[src/rtl/select_int64_seq_if.sv]
// Request/response bundle for the sequential bit-select unit.
interface select_int64_seq_if #(
  parameter int WIDTH = 64,
  parameter int PW    = $clog2(WIDTH),
  parameter int KW    = PW + 1
) ();
  logic             in_valid;
  logic             in_ready;
  logic [WIDTH-1:0] A;
  logic [KW-1:0]    K;
  logic             out_valid;
  logic             out_ready;
  logic [PW-1:0]    Y;
  logic             found;

  modport master (
    output in_valid, A, K, out_ready,
    input  in_ready, out_valid, Y, found
  );

  modport slave (
    input  in_valid, A, K, out_ready,
    output in_ready, out_valid, Y, found
  );
endinterface

[src/rtl/select_int64_seq.sv]
// Select: position of the K-th set bit of A, scanning CHUNK bits per cycle.
// Latency: hit in chunk c -> out_valid c+2 cycles after the accept cycle; miss -> WIDTH/CHUNK+1.
// Backpressure: result held in DONE until out_ready; no new request accepted until then.
module select_int64_seq #(
  parameter int WIDTH = 64,
  parameter int CHUNK = 8,
  parameter int PW    = $clog2(WIDTH),
  parameter int KW    = PW + 1
) (
  input logic               clk,
  input logic               rst,
  select_int64_seq_if.slave io
);
  localparam int NCH = WIDTH / CHUNK;
  localparam int IW  = (NCH > 1) ? $clog2(NCH) : 1;
  localparam int CW  = $clog2(CHUNK) + 1;
  localparam int CPW = (CHUNK > 1) ? $clog2(CHUNK) : 1;

  typedef enum logic [1:0] {IDLE, SCAN, DONE} state_t;

  state_t           state_q, state_d;
  logic [WIDTH-1:0] a_q;
  logic [KW-1:0]    rem_q, rem_d;
  logic [IW-1:0]    idx_q, idx_d;
  logic [PW-1:0]    y_q, y_d;
  logic             found_q, found_d;
  logic             load_a;

  logic [CHUNK-1:0] chunk;
  logic [CW-1:0]    cnt;
  logic [CPW-1:0]   pos;
  logic             hit;

  // One pass over the chunk yields both its popcount and the rem-th set bit position.
  always_comb begin
    chunk = a_q[idx_q*CHUNK +: CHUNK];
    cnt   = '0;
    pos   = '0;
    hit   = 1'b0;
    for (int i = 0; i < CHUNK; i++) begin
      if (chunk[i]) begin
        if (!hit && (KW'(cnt) == rem_q)) begin
          hit = 1'b1;
          pos = CPW'(i);
        end
        cnt = cnt + 1'b1;
      end
    end
  end

  always_comb begin
    state_d      = state_q;
    rem_d        = rem_q;
    idx_d        = idx_q;
    y_d          = y_q;
    found_d      = found_q;
    load_a       = 1'b0;
    io.in_ready  = (state_q == IDLE);
    io.out_valid = (state_q == DONE);
    case (state_q)
      IDLE: begin
        if (io.in_valid) begin
          load_a  = 1'b1;
          rem_d   = io.K;
          idx_d   = '0;
          state_d = SCAN;
        end
      end
      SCAN: begin
        if (rem_q < KW'(cnt)) begin
          y_d     = PW'(int'(idx_q) * CHUNK + int'(pos));
          found_d = 1'b1;
          state_d = DONE;
        end else begin
          rem_d = rem_q - KW'(cnt);
          if (idx_q == IW'(NCH - 1)) begin
            y_d     = '0;
            found_d = 1'b0;
            state_d = DONE;
          end else begin
            idx_d = idx_q + 1'b1;
          end
        end
      end
      DONE: begin
        if (io.out_ready) state_d = IDLE;
      end
      default: state_d = IDLE;
    endcase
  end

  always_ff @(posedge clk) begin
    if (rst) begin
      state_q <= IDLE;
      a_q     <= '0;
      rem_q   <= '0;
      idx_q   <= '0;
      y_q     <= '0;
      found_q <= 1'b0;
    end else begin
      state_q <= state_d;
      rem_q   <= rem_d;
      idx_q   <= idx_d;
      y_q     <= y_d;
      found_q <= found_d;
      if (load_a) a_q <= io.A;
    end
  end

  assign io.Y     = y_q;
  assign io.found = found_q;
endmodule

[src/flat_wrapper.sv]
// flat-port wrapper written by rule: the top's interface ports become plain ports
module select_int64_seq_flat 
#(
  parameter int WIDTH = 64,
  parameter int CHUNK = 8,
  parameter int PW    = $clog2(WIDTH),
  parameter int KW    = PW + 1
)
  (clk, rst, io_in_valid, io_A, io_K, io_out_ready, io_in_ready, io_out_valid, io_Y, io_found);
  select_int64_seq_if #(.WIDTH(WIDTH), .PW(PW), .KW(KW)) io_i ();
  input logic clk;
  input logic rst;
  input wire logic [$bits(io_i.in_valid)-1:0] io_in_valid;
  input wire logic [$bits(io_i.A)-1:0] io_A;
  input wire logic [$bits(io_i.K)-1:0] io_K;
  input wire logic [$bits(io_i.out_ready)-1:0] io_out_ready;
  output wire logic [$bits(io_i.in_ready)-1:0] io_in_ready;
  output wire logic [$bits(io_i.out_valid)-1:0] io_out_valid;
  output wire logic [$bits(io_i.Y)-1:0] io_Y;
  output wire logic [$bits(io_i.found)-1:0] io_found;
  assign io_i.in_valid = io_in_valid;
  assign io_i.A = io_A;
  assign io_i.K = io_K;
  assign io_i.out_ready = io_out_ready;
  assign io_in_ready = io_i.in_ready;
  assign io_out_valid = io_i.out_valid;
  assign io_Y = io_i.Y;
  assign io_found = io_i.found;
  select_int64_seq #(.WIDTH(WIDTH), .CHUNK(CHUNK), .PW(PW), .KW(KW)) u_core (.clk(clk), .rst(rst), .io(io_i));
endmodule
[config.mk]
export PLATFORM = asap7
export DESIGN_NAME = select_int64_seq_flat
export DESIGN_NICKNAME = d
export VERILOG_FILES = /design/src/rtl/select_int64_seq_if.sv /design/src/rtl/select_int64_seq.sv /design/src/flat_wrapper.sv
export SDC_FILE = /design/constraint.sdc
export NUM_CORES = 1
export LEC_CHECK = 0
export CORE_UTILIZATION = 35
export CORNER = WC
export DETAILED_ROUTE_END_ITERATION = 8
export DONT_BUFFER_PORTS = 1
export HOLD_SLACK_MARGIN = 12.0
export PLACE_DENSITY = 0.57
export SYNTH_ARGS = -nofsm -noshare
export SYNTH_HDL_FRONTEND = slang
export SYNTH_SLANG_ARGS = --single-unit
[constraint.sdc]
# times in ps, capacitances in fF
create_clock -name clk -period 1245 [get_ports clk]
set_input_delay 62.25 -clock clk [delete_from_list [all_inputs] [get_ports clk]]
set_output_delay 62.25 -clock clk [all_outputs]
set_load 1 [all_outputs]
After elaboration in Yosys (flattened, before gate mapping)
Index checks and enable logic that the tools add are counted.

word-level totals
  flip-flop bits (word level) = 83
  input port bits = 75
  output and inout port bits = 9

operators by class
  $add $sub $neg = 10
  order comparisons = 1
  eq/ne operators = 15
  shifts and indexed selects = 1
  muxes and demuxes = 54
  reductions and logical operators = 22

operators with widths
  operator               count
  $shiftx A64 B7 Y8      1
  $eq A4 B7 Y1           7
  $mux W3                16
  $add A4 B1 Y4 const B  7
  $mux W4                7
  $mux W1                20
  $mux W7                2
  $pmux W7 S2            1
  $mux W6                2
  $mux W2                4
  $ne A2 B2 Y1 const B   4
  $logic_and A1 B1 Y1    7
  $logic_not A1 Y1       7
  $logic_not A7 Y1       1
  $lt A7 B4 Y1           1
  $sub A7 B4 Y7          1
  $add A6 B3 Y6          1
  $pmux W2 S3            1
  $pmux W3 S2            1
  $reduce_and A3 Y1      2
  $reduce_and A4 Y1      1
  $reduce_bool A2 Y1     2
  $add A3 B1 Y3 const B  1
  $eq A3 B3 Y1 const B   1
  5 further kinds        5

Depth between registers and ports, before layout
Gate-level depths: netlist (run 1).

  depth in word-level cells = 33
  depth in mapped cells = 23
  mapped depth without buffers = 19

Worst setup path after synthesis (run 1)
No wires, ideal clock.

  path kind = reg-to-reg
  start point = register u_core.idx_q[0]
  end point = register u_core.rem_q[1]
  setup time = 26.9 ps
  arrival = 1015.4 ps
  required time = 1218.1 ps
  setup slack = 202.7 ps
  stages on the path, launching flop included = 23
  path buffers = 3
  path through = DFFHQNx1 -> INVx2 -> BUFx6f -> AO21x1 -> NOR2x1 -> OR4x1 -> BUFx6f -> XNOR2x1 -> XNOR2x2 -> XNOR2x1 -> XNOR2x1 -> AND3x1 -> OR3x1 -> FAx1 -> INVx1 -> AND2x2 -> AND4x1 -> AOI22x1 -> NAND2x1 -> OR4x1 -> NAND2x1 -> OA211x2 -> BUFx6f

on the way
  longest elaborated chain between the ends = 19

ends and longest elaborated chain
  item                                              RTL line                                        text
  start: declaration                                select_int64_seq.sv:24                          logic [IW-1:0] idx_q, idx_d;
  start signal: assignment                          select_int64_seq.sv:103                         idx_q <= idx_d;
  $shiftx A64 B7 Y8 (*)                             select_int64_seq.sv:36                          chunk = a_q[idx_q*CHUNK +: CHUNK];
  $mux W1                                           select_int64_seq.sv:41                          if (chunk[i]) begin
  $add A4 B1 Y4                                     select_int64_seq.sv:46                          cnt = cnt + 1'b1;
  $mux W4                                           select_int64_seq.sv:41
  $add A4 B1 Y4                                     select_int64_seq.sv:46
  $mux W4                                           select_int64_seq.sv:41
  $add A4 B1 Y4                                     select_int64_seq.sv:46
  $mux W4                                           select_int64_seq.sv:41
  [3 not listed]                                    --
  $mux W4                                           select_int64_seq.sv:41
  $add A4 B1 Y4                                     select_int64_seq.sv:46
  $mux W4                                           select_int64_seq.sv:41
  $add A4 B1 Y4                                     select_int64_seq.sv:46
  $mux W4 (*)                                       select_int64_seq.sv:41
  $sub A7 B4 Y7 or $lt A7 B4 Y1 (tied branches)     select_int64_seq.sv:75, select_int64_seq.sv:70
  $mux W7 or $ne A2 B2 Y1 (tied branches)           --
  $pmux W7 S2 or $reduce_and A3 Y1 (tied branches)  --
  end signal: assignment                            select_int64_seq.sv:102                         rem_q <= rem_d;
  end: declaration                                  select_int64_seq.sv:23                          logic [KW-1:0] rem_q, rem_d;

Mark *: on every way between the ends. The rest lies on a longest branch, timed or not. The select of a mux whose other input is x is not followed.
A chain may end at the register's enable or synchronous reset.

Worst setup path after layout (run 1)
  start point = register u_core.idx_q[0]
  end point = register u_core.rem_q[2]

Same word-level chain as after synthesis.

==> run_results.csv, run 1 <==
group,metric,value,unit
floorplanning,die_w,17.50,um
timing,setup_viol,0,
route,wl_per_cell,2.038,um
clock_network,clkLatencyLatePin,98,ps
floorplanning,die_area,306.1,sq um
finish,n_antenna_cell,0,
floorplanning,io_pins,84,
timing,tns,0,ps
synth,ys.flop_type,"DFFHQNx1",
clock_network,cts_buffers,9,
synth,synth_area,84.05,sq um
route,routed_wl,1718,um
route,wl_m3,847,um
pwr,p_leak,1044,nW
synth,synth-xor-area-share,0.04840,
timing,slew_headroom,0.1505,
synth,synth_area_leaders,"DFFHQNx1 29%, OA211x2 13%, BUFx2 8.8%",
synth,ys_ff_latch,83,
timing,fin_crit,1182,ps
floorplanning,core,237.7,sq um
status,outcome,"finished, final reports clean",
timing,fmax,846.2,MHz
finish,syn_to_final_growth,7.597,%
critical_path,r2r-start,"u_core.idx_q[0]$_SDFFE_PP0P_",
global_routing,grt_remaining_overflow,0,
synth,ys_seq_area_frac,0.2879,
route,vias,5956,
timing,rsz0062_at_grt,"false",
clock_network,htree_levels,3,
clock_network,numClockSinks,83,
floorplanning,num_rows,57,
clock_network,clk_pin_slew_worst_paths,47,ps
finish,final_util,0.3805,
synth,synth_cells,688,
timing,finalCritPeriodShare,0.9492,
critical_path,critPathLaunchType,"flip-flop",
clock_network,post-cts-setup-buffer-count,0,
place,placed_cells,692,
clock_network,cts_root_buffer,"BUFx4",
critical_path,crit_chain,"BUFx6f > AND2x2 > AO21x1 > OAI22x1 > OR3x1 > XNOR2x2 > OA211x2 > AOI211x1 > NAND2x1 > AND3x1 > OR3x1 > FAx1 > INVx1 > AND2x2 > AND4x1 > AOI22x1 > NAND2x1 > OR4x1 > NAND2x1 > OA211x2",
finish,drive_gt1_frac,0.5021,
route,drc,0,
finish,final_cells,843,
timing,slew_violations,0,
route,drt_iter0_markers,181,
synth,ys_warn_count,1,
synth,synth-compound-area-share,0.2541,
finish,nets,801,
critical_path,crit_required,1320,ps
synth,synth_nets,765,
clock_network,cts-hold-fix-buffers,135,
pwr,peakVddDrop,0.001792,V
route,dr_wl_m4,117,um
synth,synthAdderAreaFrac,0.01422,
timing,finalClockSkew,8.519,ps
route,vias_per_cell,7.065,
critical_path,crit_slowest_cell,"DFFHQNx2",
synth,yosys-top-cells-count,"102 x BUFx2, 93 x OA211x2, 83 x DFFHQNx1",
place,io_buffers,0,
clock_network,tritoncts,"built",
synth,synthArstFlopShare,0,
floorplanning,die_h,17.50,um
global_routing,grt_pass1_vias,5707,
clock_network,post_cts_resized,0,
critical_path,critPathCaptureType,"flip-flop",
synth,synth_comb_area_leader,"compound AO/OA/AOI/OAI gates",
critical_path,slowest_delay,143,ps
timing,whs,22.19,ps
critical_path,crit_arrival,1257,ps
min_path,hold_depth,3,
critical_path,r2r-end,"u_core.rem_q[2]$_SDFFE_PP0P_",
synth,synth-simple-area-share,0.2520,
route,drtAntennaViolNets,0,
synth,yosys.cell_count.top_type,"BUFx2",
critical_path,r2r_cells,20,
synth,syn_area_per_cell,0.1222,sq um
job,drv_cap,0,
timing,layout_setup_ws,63.20,ps
clock_network,clk_path_buf_depth,2,
place,place_congestion,0.5661,
floorplanning,start_util,0.3536,
synth,netlist.area_leader.share,0.2879,
synth,synth_top_cell_by_area,"DFFHQNx1",
min_path,min-delay-start,"io_K[5]",
min_path,min_to,"u_core.rem_q[5]$_SDFFE_PP0P_",
critical_path,path_max_fanout,27,
critical_path,path_common_cell,"NAND2x1",
route,wirelength_m2,710,um
pwr,p_per_area,5344,nW/um^2
timing,worst-slew-pin-transition,271.8,ps
critical_path,regToRegSetupSlack,63,ps
global_routing,grt_usage,0.06939,
min_path,min_path_type,"in -> reg",
timing,final-hold-violation-count,0,
synth,synth_cell_types,45,
place,pre_cts_ws,78.50,ps
critical_path,critPathKind,"reg -> reg",
global_routing,grt_max_degree,92,
route,drt-pass1-iter-count,4,
place,dp_hpwl,1268,um
global_routing,grt_pass1_wl,2776,um
cell families (layout without fill, tap and decap cells):
group           Yosys count  count (layout)
buf+inv                 165             206
compound gates          177             177
xor+xnor                 25              25
simple gates            230             230
fa+ha+maj                 8               8
flops                    83              83
metal layers:
metal  GRT usage  part of all wire  vias up
M7             0                 0        -
M6             0                 0        0
M5       0.01487             0.025        0
M4       0.02309             0.068       47
M3        0.1403              0.49      264
M2        0.1591              0.41     3257
M1             -                 -     2388
per-stage QoR:
step,cell area (sq um),power (mW)
after floorplan,84.05,0.4241
after detailed placement,78.31,0.4274
final,90.44,0.4833
after global placement,78.31,0.4236
after CTS,90.44,0.4833
after global routing,90.44,0.5037
worst max-delay path, delay by kind of cell (launching register included):
family | cells | cell delay [ps]
buffers and inverters | 2 | 105
xor gates and xnor gates | 1 | 87
adders and majority gates | 1 | 39
and+or+nand+nor | 10 | 527
AOI/OAI and AO/OA | 6 | 245
DFF | 1 | 143
area by class of cell:
type | count | area, sq um
clock inverters | 7 | 1.371
well taps | 114 | 3.324
clock buffers | 9 | 0.9185
multi-input cells | 440 | 47.81
fillers | 1158 | 147.2
repair buffers | 145 | 10.72
inverters | 45 | 2.085
flip-flops and latches | 83 | 24.22
worst max-delay path by stage:
stage               cells after the start                           end                    startpoint  slack, ps
global route                           20  u_core.rem_q[1]$_SDFFE_PP0P_  u_core.idx_q[0]$_SDFFE_PP0P_         18
global placement                       20  u_core.rem_q[1]$_SDFFE_PP0P_  u_core.idx_q[0]$_SDFFE_PP0P_        104
CTS                                    20  u_core.rem_q[2]$_SDFFE_PP0P_  u_core.idx_q[0]$_SDFFE_PP0P_         68
detailed placement                     20  u_core.rem_q[2]$_SDFFE_PP0P_  u_core.idx_q[0]$_SDFFE_PP0P_         79
floorplan                              22  u_core.rem_q[1]$_SDFFE_PP0P_  u_core.idx_q[0]$_SDFFE_PP0P_        203
finish                                 20  u_core.rem_q[2]$_SDFFE_PP0P_  u_core.idx_q[0]$_SDFFE_PP0P_         63
layout by cell type (no fill, tap or decap), types with 3 or more instances in the layout:
cell / instances
AND2x2: 36
AND3x1: 22
AND4x1: 14
AND5x1: 4
AO21x1: 30
AO221x1: 3
AO32x1: 4
AOI211x1: 11
AOI21x1: 3
BUFx2: 143
BUFx4: 9
DFFHQNx1: 82
INVx1: 41
MAJx2: 6
NAND2x1: 81
NAND3x1: 3
NOR2x1: 15
NOR3x1: 4
OA211x2: 93
OA21x2: 15
OAI22x1: 5
OR2x2: 20
OR3x1: 21
OR4x1: 7
XNOR2x1: 4
XNOR2x2: 19
registers in the layout, summed over array words and instances (netlist names):
register / cells
u_core.a_q: 64
u_core.idx_q: 3
u_core.io.Y: 6
u_core.io.found: 1
u_core.rem_q: 7
u_core.state_q: 2
where the power goes:
part / internal, mW / total (mW) / leakage [nW] / switching [mW]
clock network: 0.0138 / 0.0399 / 29.5 / 0.0261
logic: 0.172 / 0.333 / 784 / 0.159
registers: 0.0939 / 0.111 / 231 / 0.0167
total: 0.280 / 0.483 / 1040 / 0.202
(Power assumes the default switching activity.)
==> run 2: changes to the inputs <==
--- a/config.mk
+++ b/config.mk
@@ -5,12 +5,13 @@
 export SDC_FILE = /design/constraint.sdc
 export NUM_CORES = 1
 export LEC_CHECK = 0
-export CORE_UTILIZATION = 35
+export ABC_AREA = 1
+export CORE_UTILIZATION = 50
 export CORNER = WC
 export DETAILED_ROUTE_END_ITERATION = 8
 export DONT_BUFFER_PORTS = 1
 export HOLD_SLACK_MARGIN = 12.0
-export PLACE_DENSITY = 0.57
+export PLACE_DENSITY = 0.74
 export SYNTH_ARGS = -nofsm -noshare
 export SYNTH_HDL_FRONTEND = slang
 export SYNTH_SLANG_ARGS = --single-unit
==> run_results.csv, run 2 <==
group,metric,value,unit
synth,synth_area_leaders,"DFFHQNx1 30%, OA21x2 15%, AOI21x1 11%",
global_routing,grt_usage,0.09970,
synth,synthArstFlopShare,0,
synth,ys_seq_area_frac,0.3011,
floorplanning,io_pins,84,
timing,whs,18.32,ps
synth,netlist.area_leader.share,0.3011,
global_routing,grt_pass1_vias,5874,
synth,synth_nets,725,
finish,top_register,"u_core.a_q",
critical_path,critPathKind,"reg -> reg",
finish,final_cells,867,
floorplanning,die_w,14.68,um
critical_path,crit_required,1317,ps
timing,tns,0,ps
synth,yosys.cell_count.top_type,"OA21x2",
global_routing,grt_remaining_overflow,0,
finish,layout_commonest_cell,"BUFx2",
route,routed_wl,1682,um
floorplanning,core,156.9,sq um
pwr,totalPowerFinal,431.9,uW
timing,layout_setup_ws,57.33,ps
finish,nets,847,
global_routing,grt_max_degree,51,
synth,synth_cells,648,
min_path,min_path_type,"in -> reg",
route,drt_iter0_markers,116,
floorplanning,die_h,14.68,um
place,pre_cts_ws,48.99,ps
route,wl_per_cell,1.940,um
route,drc,0,
finish,n_antenna_cell,0,
synth,synth_area,80.39,sq um
route,dr_wl_m4,165,um
clock_network,tritoncts,"built",
global_routing,grt_pass1_wl,2759,um
timing,finalCritPeriodShare,0.9540,
clock_network,clkLatencyLatePin,97,ps
route,drtAntennaViolNets,0,
synth,synth_cell_types,38,
clock_network,clk_pin_slew_worst_paths,42,ps
pwr,p_leak,1131,nW
route,wirelength_m2,617,um
timing,final-hold-violation-count,0,
synth,syn_area_per_cell,0.1241,sq um
floorplanning,start_util,0.5123,
clock_network,clk_path_buf_depth,2,
timing,setup_viol,0,
timing,slew_violations,0,
timing,rsz0062_at_grt,"false",
synth,ys_warn_count,1,
finish,final_util,0.5938,
critical_path,path_max_fanout,23,
clock_network,numClockSinks,83,
critical_path,crit_arrival,1259,ps
place,place_congestion,0.5484,
finish,largest_register_ffs,64,
timing,fin_crit,1188,ps
clock_network,cts_root_buffer,"BUFx4",
floorplanning,num_rows,46,
finish,drive_gt1_frac,0.4348,
route,vias_per_cell,6.975,
clock_network,htree_levels,3,
synth,ys_ff_latch,83,
synth,yosys-top-cells-count,"115 x OA21x2, 83 x DFFHQNx1, 78 x INVx1",
critical_path,critPathLaunchType,"flip-flop",
place,placed_cells,710,
place,io_buffers,0,
pwr,peakVddDrop,0.001660,V
pwr,p_per_area,4634,nW/um^2
floorplanning,die_area,215.5,sq um
route,vias,6047,
job,drv_cap,0,
synth,ys.flop_type,"DFFHQNx1",
critical_path,critPathCaptureType,"flip-flop",
route,drt-pass1-iter-count,3,
timing,finalClockSkew,7.709,ps
place,dpl_cell_area,80.07,sq um
timing,fmax,842.0,MHz
finish,stdcell_area,93.20,sq um
clock_network,cts_buffers,9,
finish,n_fill_cell,786,
place,dp_hpwl,1178,um
timing,worst-slew-pin-transition,261.6,ps
timing,slew_headroom,0.1826,
synth,synth_top_cell_by_area,"DFFHQNx1",
route,wl_m3,835,um
finish,syn_to_final_growth,15.92,%
status,outcome,"finished, final reports clean",
finish,layout_common_cells,"146 x BUFx2, 115 x OA21x2, 81 x DFFHQNx1",
[run 2: changes by cell type in the layout (fill, tap and decap cells not counted), moves of 27 or more]
cell / delta
INVx1: +35
AOI21x1: +70
AND2x2: -27
OAI21x1: +47
OA21x2: +100
NAND2x1: -34
OA211x2: -90
NOR2x1: +32
[run 2: critical path: stages (launching register included)]
cell	delay [ps]
DFFHQNx2	137
BUFx5	86
NOR2x1	36
INVx1	20
AOI21x1	21
OAI21x1	21
NAND2x1	42
NAND2x2	28
AOI21x1	46
NOR3x1	54
XOR2x2	70
OAI21x1	31
XOR2x2	67
INVx3	21
OAI21x1	25
INVx1	16
OA21x2	41
FAx1	67
INVx1	50
NAND3x1	40
NAND2x1	20
OAI21x1	46
NOR2x1	40
OAI21x1	74
NAND2x1	37
AOI21x1	21
[run 2: cell families after synthesis]
logic type,after synthesis,synth area share
adder cells (fa/ha/maj),2,0.005078
buffers and inverters,121,0.09376
XOR/XNOR,18,0.03609
AO/OA/AOI/OAI,271,0.3689
AND/OR/NAND/NOR,153,0.1951
flip-flops,83,0.3011
[run 2: what timing repair did]
| action | 4_1_cts | 5_1_grt |
|---|---|---|
| hold buffers | 138 | 1 |
| hold endpoints to repair | 78 | 2 |
| setup buffers | 0 | 2 |
| setup endpoints to repair | 0 | 3 |
[run 2: area by class of cell]
cell class / count / area, sq um / area share
multi-input cells: 444 / 48.65 / 0.5221
inverters: 84 / 3.937 / 0.04224
flip-flops and latches: 83 / 24.23 / 0.2600
well taps: 92 / 2.683 / 0.02879
clock buffers: 16 / 2.654 / 0.02847
repair buffers: 148 / 11.04 / 0.1184
[run 2: path summary, 6_finish.rpt]
kind	startpoint	endpoint	slack, ps	depth (start not counted)
setup / recovery	u_core.idx_q[0]$_SDFFE_PP0P_	u_core.rem_q[0]$_SDFFE_PP0P_	57	25
hold / removal	io_K[6]	u_core.rem_q[6]$_SDFFE_PP0P_	18	5
hold reg to reg	u_core.io.Y[1]$_SDFFE_PP0P_	u_core.io.Y[1]$_SDFFE_PP0P_	104	2
setup reg to reg	u_core.idx_q[0]$_SDFFE_PP0P_	u_core.rem_q[0]$_SDFFE_PP0P_	57	25
[run 2: power by group]
group / internal, mW / switching (mW)
Clock: 0.0335 / 0.0219
Sequential: 0.0915 / 0.0141
Combinational: 0.122 / 0.147
[run 2: routing by layer]
| layer | GRT usage | vias to the layer above | share of wire |
|---|---|---|---|
| M1 | - | 2395 | - |
| M2 | 0.2176 | 3247 | 0.37 |
| M3 | 0.2066 | 340 | 0.50 |
| M4 | 0.02531 | 65 | 0.098 |
| M5 | 0.03297 | 0 | 0.038 |
| M6 | 0 | 0 | 0 |
| M7 | 0 | - | 0 |
